## config.mk

```make
export PLATFORM = ihp-sg13g2
export DESIGN_NAME = control_fsm
export DESIGN_NICKNAME = d
export VERILOG_FILES = /design/src/rtl/control_fsm.sv
export SDC_FILE = /design/constraint.sdc
export NUM_CORES = 1
export LEC_CHECK = 0
export BUFFER_PORTS_ARGS = -buffer_cell sg13g2_buf_2
export CAP_MARGIN = 20
export CORE_MARGIN = 17
export CORE_UTILIZATION = 47
export CTS_CLUSTER_DIAMETER = 120
export DETAILED_ROUTE_END_ITERATION = 8
export GPL_ROUTABILITY_DRIVEN = 0
export HOLD_SLACK_MARGIN = 0.12
export PLACE_DENSITY = 0.66
export SETUP_SLACK_MARGIN = 0.3
export SLEW_MARGIN = 0
export SYNTH_ARGS = -nofsm -noshare
export SYNTH_HDL_FRONTEND = slang
export SYNTH_SLANG_ARGS = --single-unit
export TNS_END_PERCENT = 20
```

## constraint.sdc

```tcl
create_clock -name clk -period 2.3 [get_ports clk]
set_input_delay 0.23 -clock clk [delete_from_list [all_inputs] [get_ports clk]]
set_output_delay 0.23 -clock clk [all_outputs]
set_load 0.01 [all_outputs]
```

## src/rtl/control_fsm.sv

```systemverilog
// control_fsm: multi-cycle control unit sequencing FETCH/DECODE/EXEC/MEM/WB.
// Instruction fields are decoded in DECODE and held in registers. Control
// outputs are then derived from the state and those registers. The data-memory
// access uses a req/ready handshake, guarded by a saturating timeout counter.
`timescale 1ns/1ps
module control_fsm #(
  parameter int MEM_TIMEOUT = 15
) (
  input  logic       clk,
  input  logic       areset,
  input  logic [6:0] OP,
  input  logic [2:0] Funct3,
  input  logic       Funct7,
  input  logic       ZF,
  input  logic       SF,
  input  logic       mem_ready,
  output logic       PCSrc,
  output logic       PCLoad,
  output logic [2:0] ALUControl,
  output logic       ALUSrc,
  output logic       ResultSrc,
  output logic [1:0] SEControl,
  output logic       mem_req,
  output logic       WD,
  output logic       W,
  output logic       halted,
  output logic [1:0] err_code
);

  typedef enum logic [2:0] {S_FETCH, S_DECODE, S_EXEC, S_MEM, S_WB, S_HALT} state_t;
  typedef enum logic [2:0] {C_R, C_I, C_LW, C_SW, C_BR} cls_t;

  localparam logic [6:0] OP_R  = 7'b0110011;
  localparam logic [6:0] OP_I  = 7'b0010011;
  localparam logic [6:0] OP_LW = 7'b0000011;
  localparam logic [6:0] OP_SW = 7'b0100011;
  localparam logic [6:0] OP_BR = 7'b1100011;

  localparam logic [2:0] ALU_ADD = 3'b000, ALU_SUB = 3'b001, ALU_AND = 3'b010,
                         ALU_OR  = 3'b011, ALU_XOR = 3'b100, ALU_SLT = 3'b101,
                         ALU_SLL = 3'b110, ALU_SRL = 3'b111;

  // Last MEM count value before a ready-less cycle triggers the timeout.
  localparam logic [7:0] TO_LAST = 8'(MEM_TIMEOUT - 1);

  state_t     r_state, w_state_next;
  cls_t       r_cls, w_cls;
  logic [2:0] r_alu, w_alu, w_alu_f3;
  logic       r_alusrc, w_alusrc;
  logic [1:0] r_se, w_se;
  logic [1:0] r_br;          // {use SF instead of ZF, invert condition}
  logic [7:0] r_cnt;
  logic [1:0] r_err;
  logic       w_illegal, w_f3_bad, w_taken, w_timeout;

  // Instruction decode from the live fields; only captured while in DECODE.
  always_comb begin
    w_alu_f3 = ALU_ADD;
    w_f3_bad = 1'b0;
    case (Funct3)
      3'b000:  w_alu_f3 = (OP == OP_R && Funct7) ? ALU_SUB : ALU_ADD;
      3'b001:  w_alu_f3 = ALU_SLL;
      3'b010:  w_alu_f3 = ALU_SLT;
      3'b100:  w_alu_f3 = ALU_XOR;
      3'b101:  w_alu_f3 = ALU_SRL;
      3'b110:  w_alu_f3 = ALU_OR;
      3'b111:  w_alu_f3 = ALU_AND;
      default: w_f3_bad = 1'b1;
    endcase

    w_cls     = C_R;
    w_alu     = ALU_ADD;
    w_alusrc  = 1'b0;
    w_se      = 2'b00;
    w_illegal = 1'b0;
    case (OP)
      OP_R:  begin w_cls = C_R;  w_alu = w_alu_f3; w_illegal = w_f3_bad; end
      OP_I:  begin w_cls = C_I;  w_alu = w_alu_f3; w_alusrc = 1'b1; w_illegal = w_f3_bad; end
      OP_LW: begin w_cls = C_LW; w_alusrc = 1'b1; end
      OP_SW: begin w_cls = C_SW; w_alusrc = 1'b1; w_se = 2'b01; end
      OP_BR: begin
        w_cls = C_BR;
        w_alu = ALU_SUB;
        w_se  = 2'b10;
        w_illegal = (Funct3[1] || Funct3 == 3'b011);
      end
      default: w_illegal = 1'b1;
    endcase
  end

  // Branch outcome uses the live ALU flags in EXEC; MEM timeout detection.
  assign w_taken   = (r_br[1] ? SF : ZF) ^ r_br[0];
  assign w_timeout = !mem_ready && (r_cnt >= TO_LAST);

  // State register.
  always_ff @(posedge clk) begin
    if (areset) r_state <= S_FETCH;
    else        r_state <= w_state_next;
  end

  // Decode registers, MEM timeout counter and sticky error code.
  always_ff @(posedge clk) begin
    if (areset) begin
      r_cls    <= C_R;
      r_alu    <= ALU_ADD;
      r_alusrc <= 1'b0;
      r_se     <= 2'b00;
      r_br     <= 2'b00;
      r_cnt    <= 8'd0;
      r_err    <= 2'b00;
    end else begin
      if (r_state == S_DECODE) begin
        r_cls    <= w_cls;
        r_alu    <= w_alu;
        r_alusrc <= w_alusrc;
        r_se     <= w_se;
        r_br     <= {Funct3[2], Funct3[0]};
        if (w_illegal) r_err <= 2'b01;
      end
      if (r_state == S_EXEC) begin
        r_cnt <= 8'd0;
      end else if (r_state == S_MEM && !mem_ready && r_cnt != 8'hFF) begin
        r_cnt <= r_cnt + 8'd1;
      end
      if (r_state == S_MEM && w_timeout) r_err <= 2'b10;
    end
  end

  // Next-state and control outputs; strobes default low in every state.
  always_comb begin
    w_state_next = r_state;
    PCSrc      = 1'b0;
    PCLoad     = 1'b0;
    ALUControl = 3'b000;
    ALUSrc     = 1'b0;
    ResultSrc  = 1'b0;
    SEControl  = 2'b00;
    mem_req    = 1'b0;
    WD         = 1'b0;
    W          = 1'b0;
    halted     = 1'b0;
    err_code   = r_err;
    if (r_state == S_EXEC || r_state == S_MEM || r_state == S_WB) begin
      ALUControl = r_alu;
      ALUSrc     = r_alusrc;
      SEControl  = r_se;
    end
    case (r_state)
      S_FETCH:  w_state_next = S_DECODE;
      S_DECODE: w_state_next = w_illegal ? S_HALT : S_EXEC;
      S_EXEC: begin
        case (r_cls)
          C_LW, C_SW: w_state_next = S_MEM;
          C_BR: begin
            PCLoad       = 1'b1;
            PCSrc        = w_taken;
            w_state_next = S_FETCH;
          end
          default: w_state_next = S_WB;
        endcase
      end
      S_MEM: begin
        mem_req = 1'b1;
        if (mem_ready) begin
          if (r_cls == C_SW) begin
            WD           = 1'b1;
            PCLoad       = 1'b1;
            w_state_next = S_FETCH;
          end else begin
            w_state_next = S_WB;
          end
        end else if (w_timeout) begin
          w_state_next = S_HALT;
        end
      end
      S_WB: begin
        W            = 1'b1;
        PCLoad       = 1'b1;
        ResultSrc    = (r_cls == C_LW);
        w_state_next = S_FETCH;
      end
      S_HALT: halted = 1'b1;
      default: w_state_next = S_FETCH;
    endcase
  end

endmodule

```

==> results_tabular.tex, run 1 <==
\begin{tabular}{lr}
\hline
Metric & Value \\
\hline
\multicolumn{2}{l}{\textbf{Pwr}} \\
Portion of total power attributed to combinational logic & $\sim$11\% \\
Worst IR Drop VDD & 0.00180 V \\
Sw power & about 0.14 mW \\
Share of total power in sequential cells & between 60\% and 70\% \\
Cell leakage power & 145 nW \\
Int Power & 0.671 mW \\
Clk network pwr share & roughly 20\% \\
Power per Cell Area & 264 mW/mm\^{}2 \\
Fraction of power spent switching nets & between 15 and 20\% \\
\multicolumn{2}{l}{\textbf{Placement}} \\
Number of port buffers & 30 \\
Final HPWL DP & 3.99 mm \\
\multicolumn{2}{l}{\textbf{Clocking}} \\
Resize count post-CTS & 0 \\
Master cell of the clock root buffer & sg13g2\_buf\_4 \\
Post-CTS repair timing setup buffer count & 0 \\
H-tree level count & 2 \\
Clock latency on the worst-skew pair & approximately 0.19 ns \\
Sinks on the clock net & 23 \\
Post-CTS clock slew at the launch and capture registers of the worst setup and hold paths & $\sim$0.040 ns \\
Number of buffers between clock root and the deepest sink & 2 \\
TritonCTS buffer count & 5 \\
Cts-stage hold buffer count & 0 \\
TritonCTS clock tree & built \\
\multicolumn{2}{l}{\textbf{Global route}} \\
Global-route wire length before repair & 8.23 mm \\
Initial antenna violation count & 0 \\
Overall Global Routing Usage & under 10\% \\
Via count of the first global-routing pass & between 1,000 and 1,500 \\
Overflow left after global routing & 0 \\
Largest net degree at the start of global routing & 9 \\
\multicolumn{2}{l}{\textbf{Detailed routing}} \\
Via Count & $\sim$1,400 \\
Detailed Route WL & 4.99 mm \\
Metal4 layer wire length in the routed design & roughly 74 um \\
Detailed-route DRC error count & 0 \\
Total length of routed Metal3 wires & around 2.1 mm \\
Antenna Violating Nets Remaining & 0 \\
Average wire length per cell after detail routing & approximately 21 um \\
Number of iterations in the first detailed-routing pass & 4 \\
DRT iter0 DRCs & between 60 and 70 \\
Detailed-route vias per instance & about 5.8 \\
Uppermost layer routed & Metal4 \\
WL Metal2 & between 2 and 3 mm \\
\multicolumn{2}{l}{\textbf{Die}} \\
Die area & 0.0117 sq mm \\
Cell Rows & 19 \\
Well-Tap Cells & 0 \\
Standard cell core area & 0.00527 sq mm \\
Starting density of the core & 49.0\% \\
I/O pin count & 31 \\
Floorplan die height & 108 um \\
Overall die width & between 100 and 150 um \\
\multicolumn{2}{l}{\textbf{Timing}} \\
Setup TNS & 0 ns \\
Worst-Margin Slew & about 0.32 ns \\
Final max-slew violation count & 0 \\
Maximum clock rate & about 740 MHz \\
Tightest hold margin & about 0.25 ns \\
Min cycle time layout & 1.36 ns \\
Worst-case clock skew & about 0.0037 ns \\
Count of final hold-check violations & 0 \\
Final worst path period share & between 50\% and 60\% \\
Number of failing setup endpoints in the final timing report & 0 \\
Unrepaired setup endpoints after global routing & false \\
Relative max-transition margin & just under 90\% \\
Number of max-fanout violations in the final report & 0 \\
\multicolumn{2}{l}{\textbf{Worst setup path}} \\
CP Max Fanout & 8 \\
CP delay by family, top & simple AND/OR/NAND/NOR gates \\
Critical Path RT & between 2 and 2.5 ns \\
Worst path max stage delay & between 0.2 and 0.3 ns \\
Arrival @ worst endpoint & around 1.1 ns \\
CP Capture Type & primary output \\
Slowest stage cell on the critical path & sg13g2\_dfrbpq\_1 \\
Ordered list of cells on the worst path & nand3b\_1, nor3\_1, or3\_1, buf\_2 \\
Category of the critical setup timing path & reg -> out \\
Number of buffer and inverter instances along the worst setup path & 1 \\
Critical path startpoint category & flop \\
\multicolumn{2}{l}{\textbf{Outcome}} \\
Run status & complete, no violations \\
\multicolumn{2}{l}{\textbf{Cells and area}} \\
Diode insertion count for antenna repair & 0 \\
Final net count & 253 \\
Layout overhead on the synthesized area & 19.7\% \\
Share of layout cells above drive strength 1 & about 16\% \\
\multicolumn{2}{l}{\textbf{Worst hold path}} \\
Class of the tightest hold or removal check & in -> reg \\
\multicolumn{2}{l}{\textbf{Synth}} \\
Unique masters post-synth & 28 \\
Average footprint of a synthesized cell & about 15 sq um \\
Biggest area consumer among synthesized cells & sg13g2\_dfrbpq\_1 \\
Sequential-to-total area share from yosys stat & 43.6\% \\
Cell types with the largest area share after synthesis & sg13g2\_dfrbpq\_1 (44\%), sg13g2\_a21oi\_1 (6.0\%), sg13g2\_nand2\_1 (5.6\%) \\
Area fraction of the dominant cell type after synthesis & a little over two fifths \\
Netlist Area Pre-Place & about 0.0026 sq mm \\
Yosys synthesis warning count & 1 \\
Register bit total from synthesis & 23 \\
Number of instances in the synthesized netlist & 178 \\
\multicolumn{2}{l}{\textbf{Run}} \\
Number of maximum-capacitance violations & 0 \\
\hline
\end{tabular}
[worst paths after layout]
| kind | start | slack [ns] | endpoint | cells past startpoint |
|---|---|---|---|---|
| min reg2reg | r_se[0] | 0.30 | r_se[0] | 2 |
| max reg2reg | r_state[1] | 1.02 | r_cnt[6] | 4 |
| max | r_state[1] | 0.94 | PCLoad | 4 |
| min | areset | 0.25 | err_code[1] | 3 |
[routing by layer]
metal / vias to the layer above / global-route usage, %
Metal3: 22 / 9.44
Metal4: 0 / 0
Metal1: 732 / -
Metal5: - / 0
Metal2: 603 / 15.7
[cells in the mapped netlist]
cell type	number
sg13g2_nor3_1	10
sg13g2_xor2_1	1
sg13g2_buf_1	5
sg13g2_a21o_1	4
sg13g2_nand2b_1	10
sg13g2_nor4_1	4
sg13g2_and4_1	1
sg13g2_nor2_1	15
sg13g2_inv_1	12
sg13g2_nand3_1	8
sg13g2_mux2_1	4
sg13g2_o21ai_1	2
sg13g2_nor2b_1	8
sg13g2_or2_1	1
sg13g2_a221oi_1	6
sg13g2_nand2_1	20
sg13g2_a22oi_1	1
sg13g2_and2_1	11
sg13g2_dfrbpq_1	23
sg13g2_tiehi	1
sg13g2_nand3b_1	3
sg13g2_a21oi_1	17
sg13g2_nor4_2	2
sg13g2_and3_1	1
sg13g2_xnor2_1	2
sg13g2_or3_1	2
sg13g2_nand4_1	3
sg13g2_or2_2	1
[through the flow]
step	instance area (sq um)	instances	util [%]	worst slack (ns)	power (mW)
floorplan	2740	200	-	1.20	0.621
finish	3090	236	58.7	0.943	0.816
detailed placement	3020	230	57.2	1.04	0.655
global route	3090	236	58.7	0.804	0.847
global placement	3020	230	57.2	1.09	0.652
CTS	3090	236	58.7	0.934	0.823
[kinds of logic (layout without fill, tap and decap cells)]
family	count (synthesis)	in the layout	synth area share, %
buffers and inverters	17	53	3.93
AOI/OAI and AO/OA	30	30	12.4
DFF	23	23	43.6
and+or+nand+nor	100	100	35.3
other	1	23	0.281
xor gates and xnor gates	3	3	1.69
muxes	4	4	2.81
[cells in the final DEF, fill, tap and decap left out, types with 3 or more instances in the layout]
cell type	count
sg13g2_buf_2	30
sg13g2_dfrbpq_1	23
sg13g2_tiehi	23
sg13g2_nand2_1	20
sg13g2_a21oi_1	17
sg13g2_nor2_1	15
sg13g2_inv_1	13
sg13g2_and2_1	11
sg13g2_nand2b_1	10
sg13g2_nor3_1	10
sg13g2_nor2b_1	8
sg13g2_nand3_1	8
sg13g2_a221oi_1	6
sg13g2_buf_4	5
sg13g2_buf_1	5
sg13g2_nor4_1	4
sg13g2_mux2_1	4
sg13g2_a21o_1	4
sg13g2_nand3b_1	3
sg13g2_nand4_1	3
[state kept, by name, indices dropped and copies added, names as in the netlist]
register / count
r_cnt: 8
r_alu: 3
r_cls: 3
r_state: 3
err_code: 2
r_br: 2
r_alusrc: 1
r_se: 1
[worst min-delay path, stage by stage]
cell           delay (ns)
sg13g2_buf_2         0.06
sg13g2_nor4_1        0.04
sg13g2_a21o_1        0.08
[area by class of cell]
class                      count  area [sq um]
timing repair buffer          35           308
fill                         306          2180
clock inverter                 1          5.44
sequential                    23          1130
clock buffer                   5          72.6
multi-input combinational    137          1350
tie                           23           167
inverter                      12          65.3
[power by group through the flow]
stage	combinational, mW	clock (mW)	sequential (mW)
floorplan	0.0564	0	0.565
global placement	0.0856	0	0.566
detailed placement	0.0874	0	0.567
CTS	0.0877	0.175	0.560
global route	0.0974	0.189	0.560
finish	0.0885	0.167	0.560
Power figures use the tool's default switching activity.
==> run 2, diff against run 1 <==
- clock period: 2.3 -> 1.37 ns (I/O delays scaled with it)
==> results_tabular.tex, run 2 (same netlist as run 1, synthesis figures left out) <==
\begin{tabular}{lr}
\hline
Metric & Value \\
\hline
\multicolumn{2}{l}{\textbf{Run}} \\
Number of maximum-capacitance violations & 0 \\
\multicolumn{2}{l}{\textbf{Pwr}} \\
Power per Cell Area & around 420 mW/mm\^{}2 \\
Post-route total power & about 1.4 mW \\
Cell leakage power & about 130 nW \\
Worst IR Drop VDD & 0.00462 V \\
\multicolumn{2}{l}{\textbf{Cells and area}} \\
Design area & 0.00340 sq mm \\
Register with the highest flop count & r\_cnt \\
Top library cells by usage in the layout, fill and taps aside & sg13g2\_buf\_2 (36), sg13g2\_buf\_1 (23), sg13g2\_tiehi (23) \\
Share of layout cells above drive strength 1 & a little under a quarter \\
Layout overhead on the synthesized area & 31.7\% \\
Diode insertion count for antenna repair & 0 \\
Most frequent standard cell in the layout excluding fill and tap cells & sg13g2\_buf\_2 \\
Final net count & 277 \\
Number of flip-flops in the largest register & 8 \\
\multicolumn{2}{l}{\textbf{Timing}} \\
Final worst path period share & about four fifths \\
Number of max-fanout violations in the final report & 0 \\
Setup TNS & 0 ns \\
Min cycle time layout & $\sim$1.1 ns \\
Maximum clock rate & about 900 MHz \\
Worst-case clock skew & 0.00679 ns \\
Final max-slew violation count & 0 \\
Count of final hold-check violations & 0 \\
Relative max-transition margin & $\sim$89\% \\
Number of failing setup endpoints in the final timing report & 0 \\
Unrepaired setup endpoints after global routing & true \\
Worst-Margin Slew & around 0.27 ns \\
\multicolumn{2}{l}{\textbf{Die}} \\
Cell Rows & 19 \\
Starting density of the core & 49.0\% \\
Floorplan die height & about 110 um \\
Well-Tap Cells & 0 \\
Overall die width & 108 um \\
I/O pin count & 31 \\
Standard cell core area & 0.00527 sq mm \\
Die area & 0.0117 sq mm \\
\multicolumn{2}{l}{\textbf{Global route}} \\
Largest net degree at the start of global routing & 9 \\
Initial antenna violation count & 0 \\
Overflow left after global routing & 0 \\
Via count of the first global-routing pass & about 1,500 \\
Global-route wire length before repair & roughly 8.7 mm \\
Overall Global Routing Usage & approximately 6.5\% \\
\multicolumn{2}{l}{\textbf{Worst setup path}} \\
Category of the critical setup timing path & reg -> reg \\
Critical path startpoint category & flop \\
Critical Path RT & 1.41 ns \\
Arrival @ worst endpoint & roughly 1.2 ns \\
CP Max Fanout & 6 \\
R2R setup slack & 0.26 ns \\
CP Capture Type & flop \\
\multicolumn{2}{l}{\textbf{Clocking}} \\
TritonCTS clock tree & built \\
Number of buffers between clock root and the deepest sink & 2 \\
Sinks on the clock net & 23 \\
TritonCTS buffer count & 5 \\
Post-CTS clock slew at the launch and capture registers of the worst setup and hold paths & around 0.050 ns \\
H-tree level count & 2 \\
Clock latency on the worst-skew pair & 0.20 ns \\
Master cell of the clock root buffer & sg13g2\_buf\_4 \\
\multicolumn{2}{l}{\textbf{Detailed routing}} \\
Detailed-route DRC error count & 0 \\
Detailed-route vias per instance & $\sim$5.6 \\
Average wire length per cell after detail routing & between 20 and 25 um \\
WL Metal2 & approximately 3.2 mm \\
Total length of routed Metal3 wires & about 2.2 mm \\
Antenna Violating Nets Remaining & 0 \\
DRT iter0 DRCs & 73 \\
Metal4 layer wire length in the routed design & about 120 um \\
Via Count & approximately 1,500 \\
Uppermost layer routed & Metal4 \\
Number of iterations in the first detailed-routing pass & 4 \\
Detailed Route WL & between 5 and 6 mm \\
\multicolumn{2}{l}{\textbf{Placement}} \\
Cell area after placement & between 0.003 and 0.004 sq mm \\
Final HPWL DP & 3.94 mm \\
Number of port buffers & 30 \\
\multicolumn{2}{l}{\textbf{Worst hold path}} \\
Class of the tightest hold or removal check & in -> reg \\
\multicolumn{2}{l}{\textbf{Outcome}} \\
Run status & complete, no violations \\
\hline
\end{tabular}
==> run 2: through the flow <==
step / setup WS [ns] / cells / hold slack [ns] / utilization, %
6_report: 0.262 / 262 / 0.157 / 64.5
5_1_grt: 0.170 / 262 / 0.152 / 64.5
4_1_cts: 0.293 / 253 / 0.149 / 62.5
3_5_place_dp: 0.311 / 232 / 0.287 / 57.8
3_3_place_gp: 0.302 / 232 / 0.284 / 57.8
2_1_floorplan: 0.313 / 200 / 0.243 / -
==> run 2: power by group <==
part	switching [mW]	internal, mW
clock	0.158	0.153
sequential	0.0103	0.931
combinational	0.0998	0.0872
total	0.268	1.17
==> run 2: critical path: stages, from the launching register on <==
cell,delay (ns)
sg13g2_dfrbpq_2,0.23
sg13g2_nand3b_1,0.11
sg13g2_buf_2,0.10
sg13g2_nor4_2,0.11
sg13g2_buf_2,0.14
sg13g2_nand2b_1,0.09
sg13g2_a221oi_1,0.18
==> run 2: area by class of cell <==
class / instances / area [sq um]
clock buffer: 7 / 87.1
inverter: 12 / 65.3
sequential: 23 / 1130
multi-input combinational: 137 / 1430
timing repair buffer: 59 / 519
clock inverter: 1 / 5.44
tie: 23 / 167
fill: 287 / 1870
==> run 2: path summary, 6_finish.rpt <==
kind / start / to / cells past startpoint
worst min-delay path: Funct3[2] / r_br[1] / 3
worst min register to register: r_alu[1] / r_alu[1] / 2
worst max-delay path: r_state[1] / r_cnt[6] / 6
worst max register to register: r_state[1] / r_cnt[6] / 6
==> run 2: routing by layer <==
| layer | global-route usage [%] | vias to the layer above |
|---|---|---|
| Metal1 | - | 778 |
| Metal2 | 17.4 | 658 |
| Metal3 | 9.77 | 30 |
| Metal4 | 0 | 0 |
| Metal5 | 0 | - |
==> run 2: repair_timing <==
item / 4_1_cts / 5_1_grt
hold endpoints to repair: 1 / 0
resized for setup: 9 / 10
pin swaps: 4 / 8
endpoints found under the setup margin: 15 / 26
hold buffers: 1 / 0
setup buffers: 12 / 9
==> run 3, diff against run 2 <==
- ABC_AREA: default -> 1
- PLACE_DENSITY: 0.66 -> 0.69
- clock period: 1.37 -> 1 ns (I/O delays scaled with it)
==> results_tabular.tex, run 3 <==
\begin{tabular}{lr}
\hline
Metric & Value \\
\hline
\multicolumn{2}{l}{\textbf{Detailed routing}} \\
Detailed Route WL & approximately 5.9 mm \\
DRT iter0 DRCs & 127 \\
Via Count & around 1,600 \\
Detailed-route DRC error count & 0 \\
Detailed-route vias per instance & approximately 5.3 \\
Number of iterations in the first detailed-routing pass & 4 \\
Average wire length per cell after detail routing & roughly 20 um \\
Antenna Violating Nets Remaining & 0 \\
\multicolumn{2}{l}{\textbf{Cells and area}} \\
Register with the highest flop count & r\_cnt \\
Count of filler cells inserted in the layout & about 240 \\
Layout overhead on the synthesized area & 44.7\% \\
Diode insertion count for antenna repair & 0 \\
Number of flip-flops in the largest register & 8 \\
Most frequent standard cell in the layout excluding fill and tap cells & sg13g2\_buf\_1 \\
Final net count & $\sim$310 \\
Top library cells by usage in the layout, fill and taps aside & sg13g2\_buf\_1 (38), sg13g2\_buf\_2 (37), sg13g2\_nand2\_1 (24) \\
Design area & 0.00364 sq mm \\
Share of layout cells above drive strength 1 & 33.0\% \\
\multicolumn{2}{l}{\textbf{Worst setup path}} \\
Critical path startpoint category & flop \\
Slowest stage cell on the critical path & sg13g2\_dfrbpq\_2 \\
Arrival @ worst endpoint & roughly 1.1 ns \\
Ordered list of cells on the worst path & nand3\_1, nor3\_2, nand2\_1, nand2\_2, nand2\_2, nand2b\_1, nand2\_1, nor2\_1 \\
Critical Path Stages & 8 \\
Capturing point of the worst reg2reg path & r\_cnt[2] \\
R2R setup slack & -0.03 ns \\
CP Max Fanout & 8 \\
Worst path max stage delay & $\sim$0.20 ns \\
Critical Path RT & 1.07 ns \\
CP delay by family, top & simple AND/OR/NAND/NOR gates \\
Category of the critical setup timing path & reg -> reg \\
Launching point of the worst reg2reg path & r\_cnt[4] \\
CP Capture Type & flop \\
Number of buffer and inverter instances along the worst setup path & 0 \\
Reg2reg path depth & 8 \\
\multicolumn{2}{l}{\textbf{Synth}} \\
Share of synthesized area spent on multiplexers & 0\% \\
Average footprint of a synthesized cell & between 10 and 15 sq um \\
Netlist Area Pre-Place & between 0.002 and 0.003 sq mm \\
Area fraction in compound gates after synthesis & between 10\% and 20\% \\
Most common flop cell mapped by yosys & sg13g2\_dfrbpq\_1 \\
Fraction of synthesized cell area in xor and xnor cells & under 10\% \\
Biggest area consumer among synthesized cells & sg13g2\_dfrbpq\_1 \\
Most used standard cell by instance count after synthesis & sg13g2\_nand2\_1 \\
Register bit total from synthesis & 23 \\
Unique masters post-synth & 21 \\
Top cells by count, synth & sg13g2\_nand2\_1 (31), sg13g2\_a21oi\_1 (27), sg13g2\_inv\_1 (27), sg13g2\_dfrbpq\_1 (23), sg13g2\_nand3\_1 (16) \\
Yosys synthesis warning count & 1 \\
Basic-gate share of the synthesized area counting and, or, nand and nor cells & around a third \\
Area fraction of the dominant cell type after synthesis & roughly 45\% \\
Cell types with the largest area share after synthesis & sg13g2\_dfrbpq\_1 (45\%), sg13g2\_a21oi\_1 (9.7\%), sg13g2\_nand2\_1 (8.9\%) \\
Sequential-to-total area share from yosys stat & 44.7\% \\
Number of instances in the synthesized netlist & 190 \\
Combinational family with the most area after synthesis & simple AND/OR/NAND/NOR gates \\
\multicolumn{2}{l}{\textbf{Die}} \\
Starting density of the core & around half \\
Die area & about 0.011 sq mm \\
Overall die width & 107 um \\
Cell Rows & 18 \\
I/O pin count & 31 \\
Well-Tap Cells & 0 \\
Standard cell core area & around 0.0049 sq mm \\
Floorplan die height & 107 um \\
\multicolumn{2}{l}{\textbf{Clocking}} \\
H-tree level count & 2 \\
Sinks on the clock net & 23 \\
Post-CTS clock slew at the launch and capture registers of the worst setup and hold paths & 0.05 ns \\
Master cell of the clock root buffer & sg13g2\_buf\_4 \\
TritonCTS buffer count & 5 \\
Number of buffers between clock root and the deepest sink & 2 \\
Clock latency on the worst-skew pair & 0.20 ns \\
TritonCTS clock tree & built \\
\multicolumn{2}{l}{\textbf{Timing}} \\
Final worst setup slack & -0.0277 ns \\
Number of max-fanout violations in the final report & 0 \\
Count of final hold-check violations & 0 \\
Relative max-transition margin & 92.0\% \\
Final worst path period share & 103\% \\
Setup TNS & -0.0763 ns \\
Worst-Margin Slew & between 0.15 and 0.2 ns \\
Number of failing setup endpoints in the final timing report & 5 \\
Worst-case clock skew & between 0.008 and 0.009 ns \\
Min cycle time layout & between 1 and 1.5 ns \\
Unrepaired setup endpoints after global routing & true \\
Final max-slew violation count & 0 \\
Maximum clock rate & about 970 MHz \\
\multicolumn{2}{l}{\textbf{Global route}} \\
Largest net degree at the start of global routing & 9 \\
Via count of the first global-routing pass & 1,474 \\
Overall Global Routing Usage & about 7\% \\
Overflow left after global routing & 0 \\
Initial antenna violation count & 0 \\
Global-route wire length before repair & about 9.0 mm \\
\multicolumn{2}{l}{\textbf{Pwr}} \\
Post-route total power & 2.41 mW \\
Cell leakage power & 101 nW \\
Power per Cell Area & about 660 mW/mm\^{}2 \\
Worst IR Drop VDD & 0.00483 V \\
\multicolumn{2}{l}{\textbf{Outcome}} \\
Run status & finished with violations \\
Violations in the final reports & negative setup slack \\
\multicolumn{2}{l}{\textbf{Placement}} \\
Final HPWL DP & slightly above 4 mm \\
Number of port buffers & 30 \\
Cell area after placement & 0.00304 sq mm \\
\multicolumn{2}{l}{\textbf{Run}} \\
Number of maximum-capacitance violations & 0 \\
\multicolumn{2}{l}{\textbf{Worst hold path}} \\
Class of the tightest hold or removal check & in -> reg \\
Count of cells along the worst hold path & 3 \\
Endpoint with the worst hold slack & r\_se[0] \\
Source of the worst hold timing path & OP[5] \\
\hline
\end{tabular}
## run 3: final cells by class
cell class | instances | area [sq um] | area share [%]
Multi-Input combinational cell | 137 | 1360 | 37.2
Sequential cell | 23 | 1150 | 31.5
Timing Repair Buffer | 78 | 708 | 19.4
Inverter | 28 | 174 | 4.78
Tie cell | 23 | 167 | 4.58
Clock buffer | 7 | 87.1 | 2.39
Clock inverter | 1 | 5.44 | 0.149
## run 3: where the power goes
group / total [mW] / switching (mW) / internal (mW)
combinational: 0.570 / 0.294 / 0.275
clock: 0.418 / 0.208 / 0.210
sequential: 1.42 / 0.0450 / 1.37
## run 3: repair_timing
action	CTS	global route
setup endpoints to repair	36	36
hold buffers	1	0
gates resized for setup	32	22
pin swaps	21	18
endpoints found under the hold margin	6	0
setup buffers	12	22
## run 3: cell families after synthesis
kind of cell    after synthesis
compound gates               39
buf+inv                      29
simple gates                 94
xor+xnor                      4
other cells                   1
flops                        23
## run 3: worst max-delay path by stage
stage | to | slack, ns | from
after global routing | r_cnt[2] | -0.11 | r_cnt[3]
after global placement | r_cnt[1] | 0.05 | r_cnt[2]
after CTS | PCLoad | -0.0005 | r_state[1]
after detailed placement | r_cnt[2] | 0.01 | r_cnt[2]
final | r_cnt[2] | -0.03 | r_cnt[4]
after floorplan | r_cnt[0] | 0.08 | r_state[2]
## run 3: worst register-to-register path, stage by stage, from the launching register on
cell	delay, ns
sg13g2_dfrbpq_2	0.20
sg13g2_nand3_1	0.12
sg13g2_nor3_2	0.10
sg13g2_nand2_1	0.08
sg13g2_nand2_2	0.05
sg13g2_nand2_2	0.15
sg13g2_nand2b_1	0.08
sg13g2_nand2_1	0.06
sg13g2_nor2_1	0.07
## run 3: per-stage QoR
step | cells | utilization (%) | hold WS [ns] | worst slack (ns)
global placement | 254 | 61.7 | 0.288 | 0.0531
global route | 297 | 73.9 | 0.129 | -0.110
CTS | 275 | 68.2 | 0.121 | -0.000534
floorplan | 212 | - | 0.153 | 0.0752
finish | 297 | 73.9 | 0.126 | -0.0277
detailed placement | 254 | 61.7 | 0.292 | 0.0130
## run 3: metal layers
| layer | track usage (%) | part of all wire [%] | wire [um] |
|---|---|---|---|
| Metal3 | 10.9 | 40 | 2400 |
| Metal2 | 18.7 | 52 | 3080 |
| Metal4 | 0 | 7.6 | 448 |
| Metal5 | 0 | 0.084 | 5 |
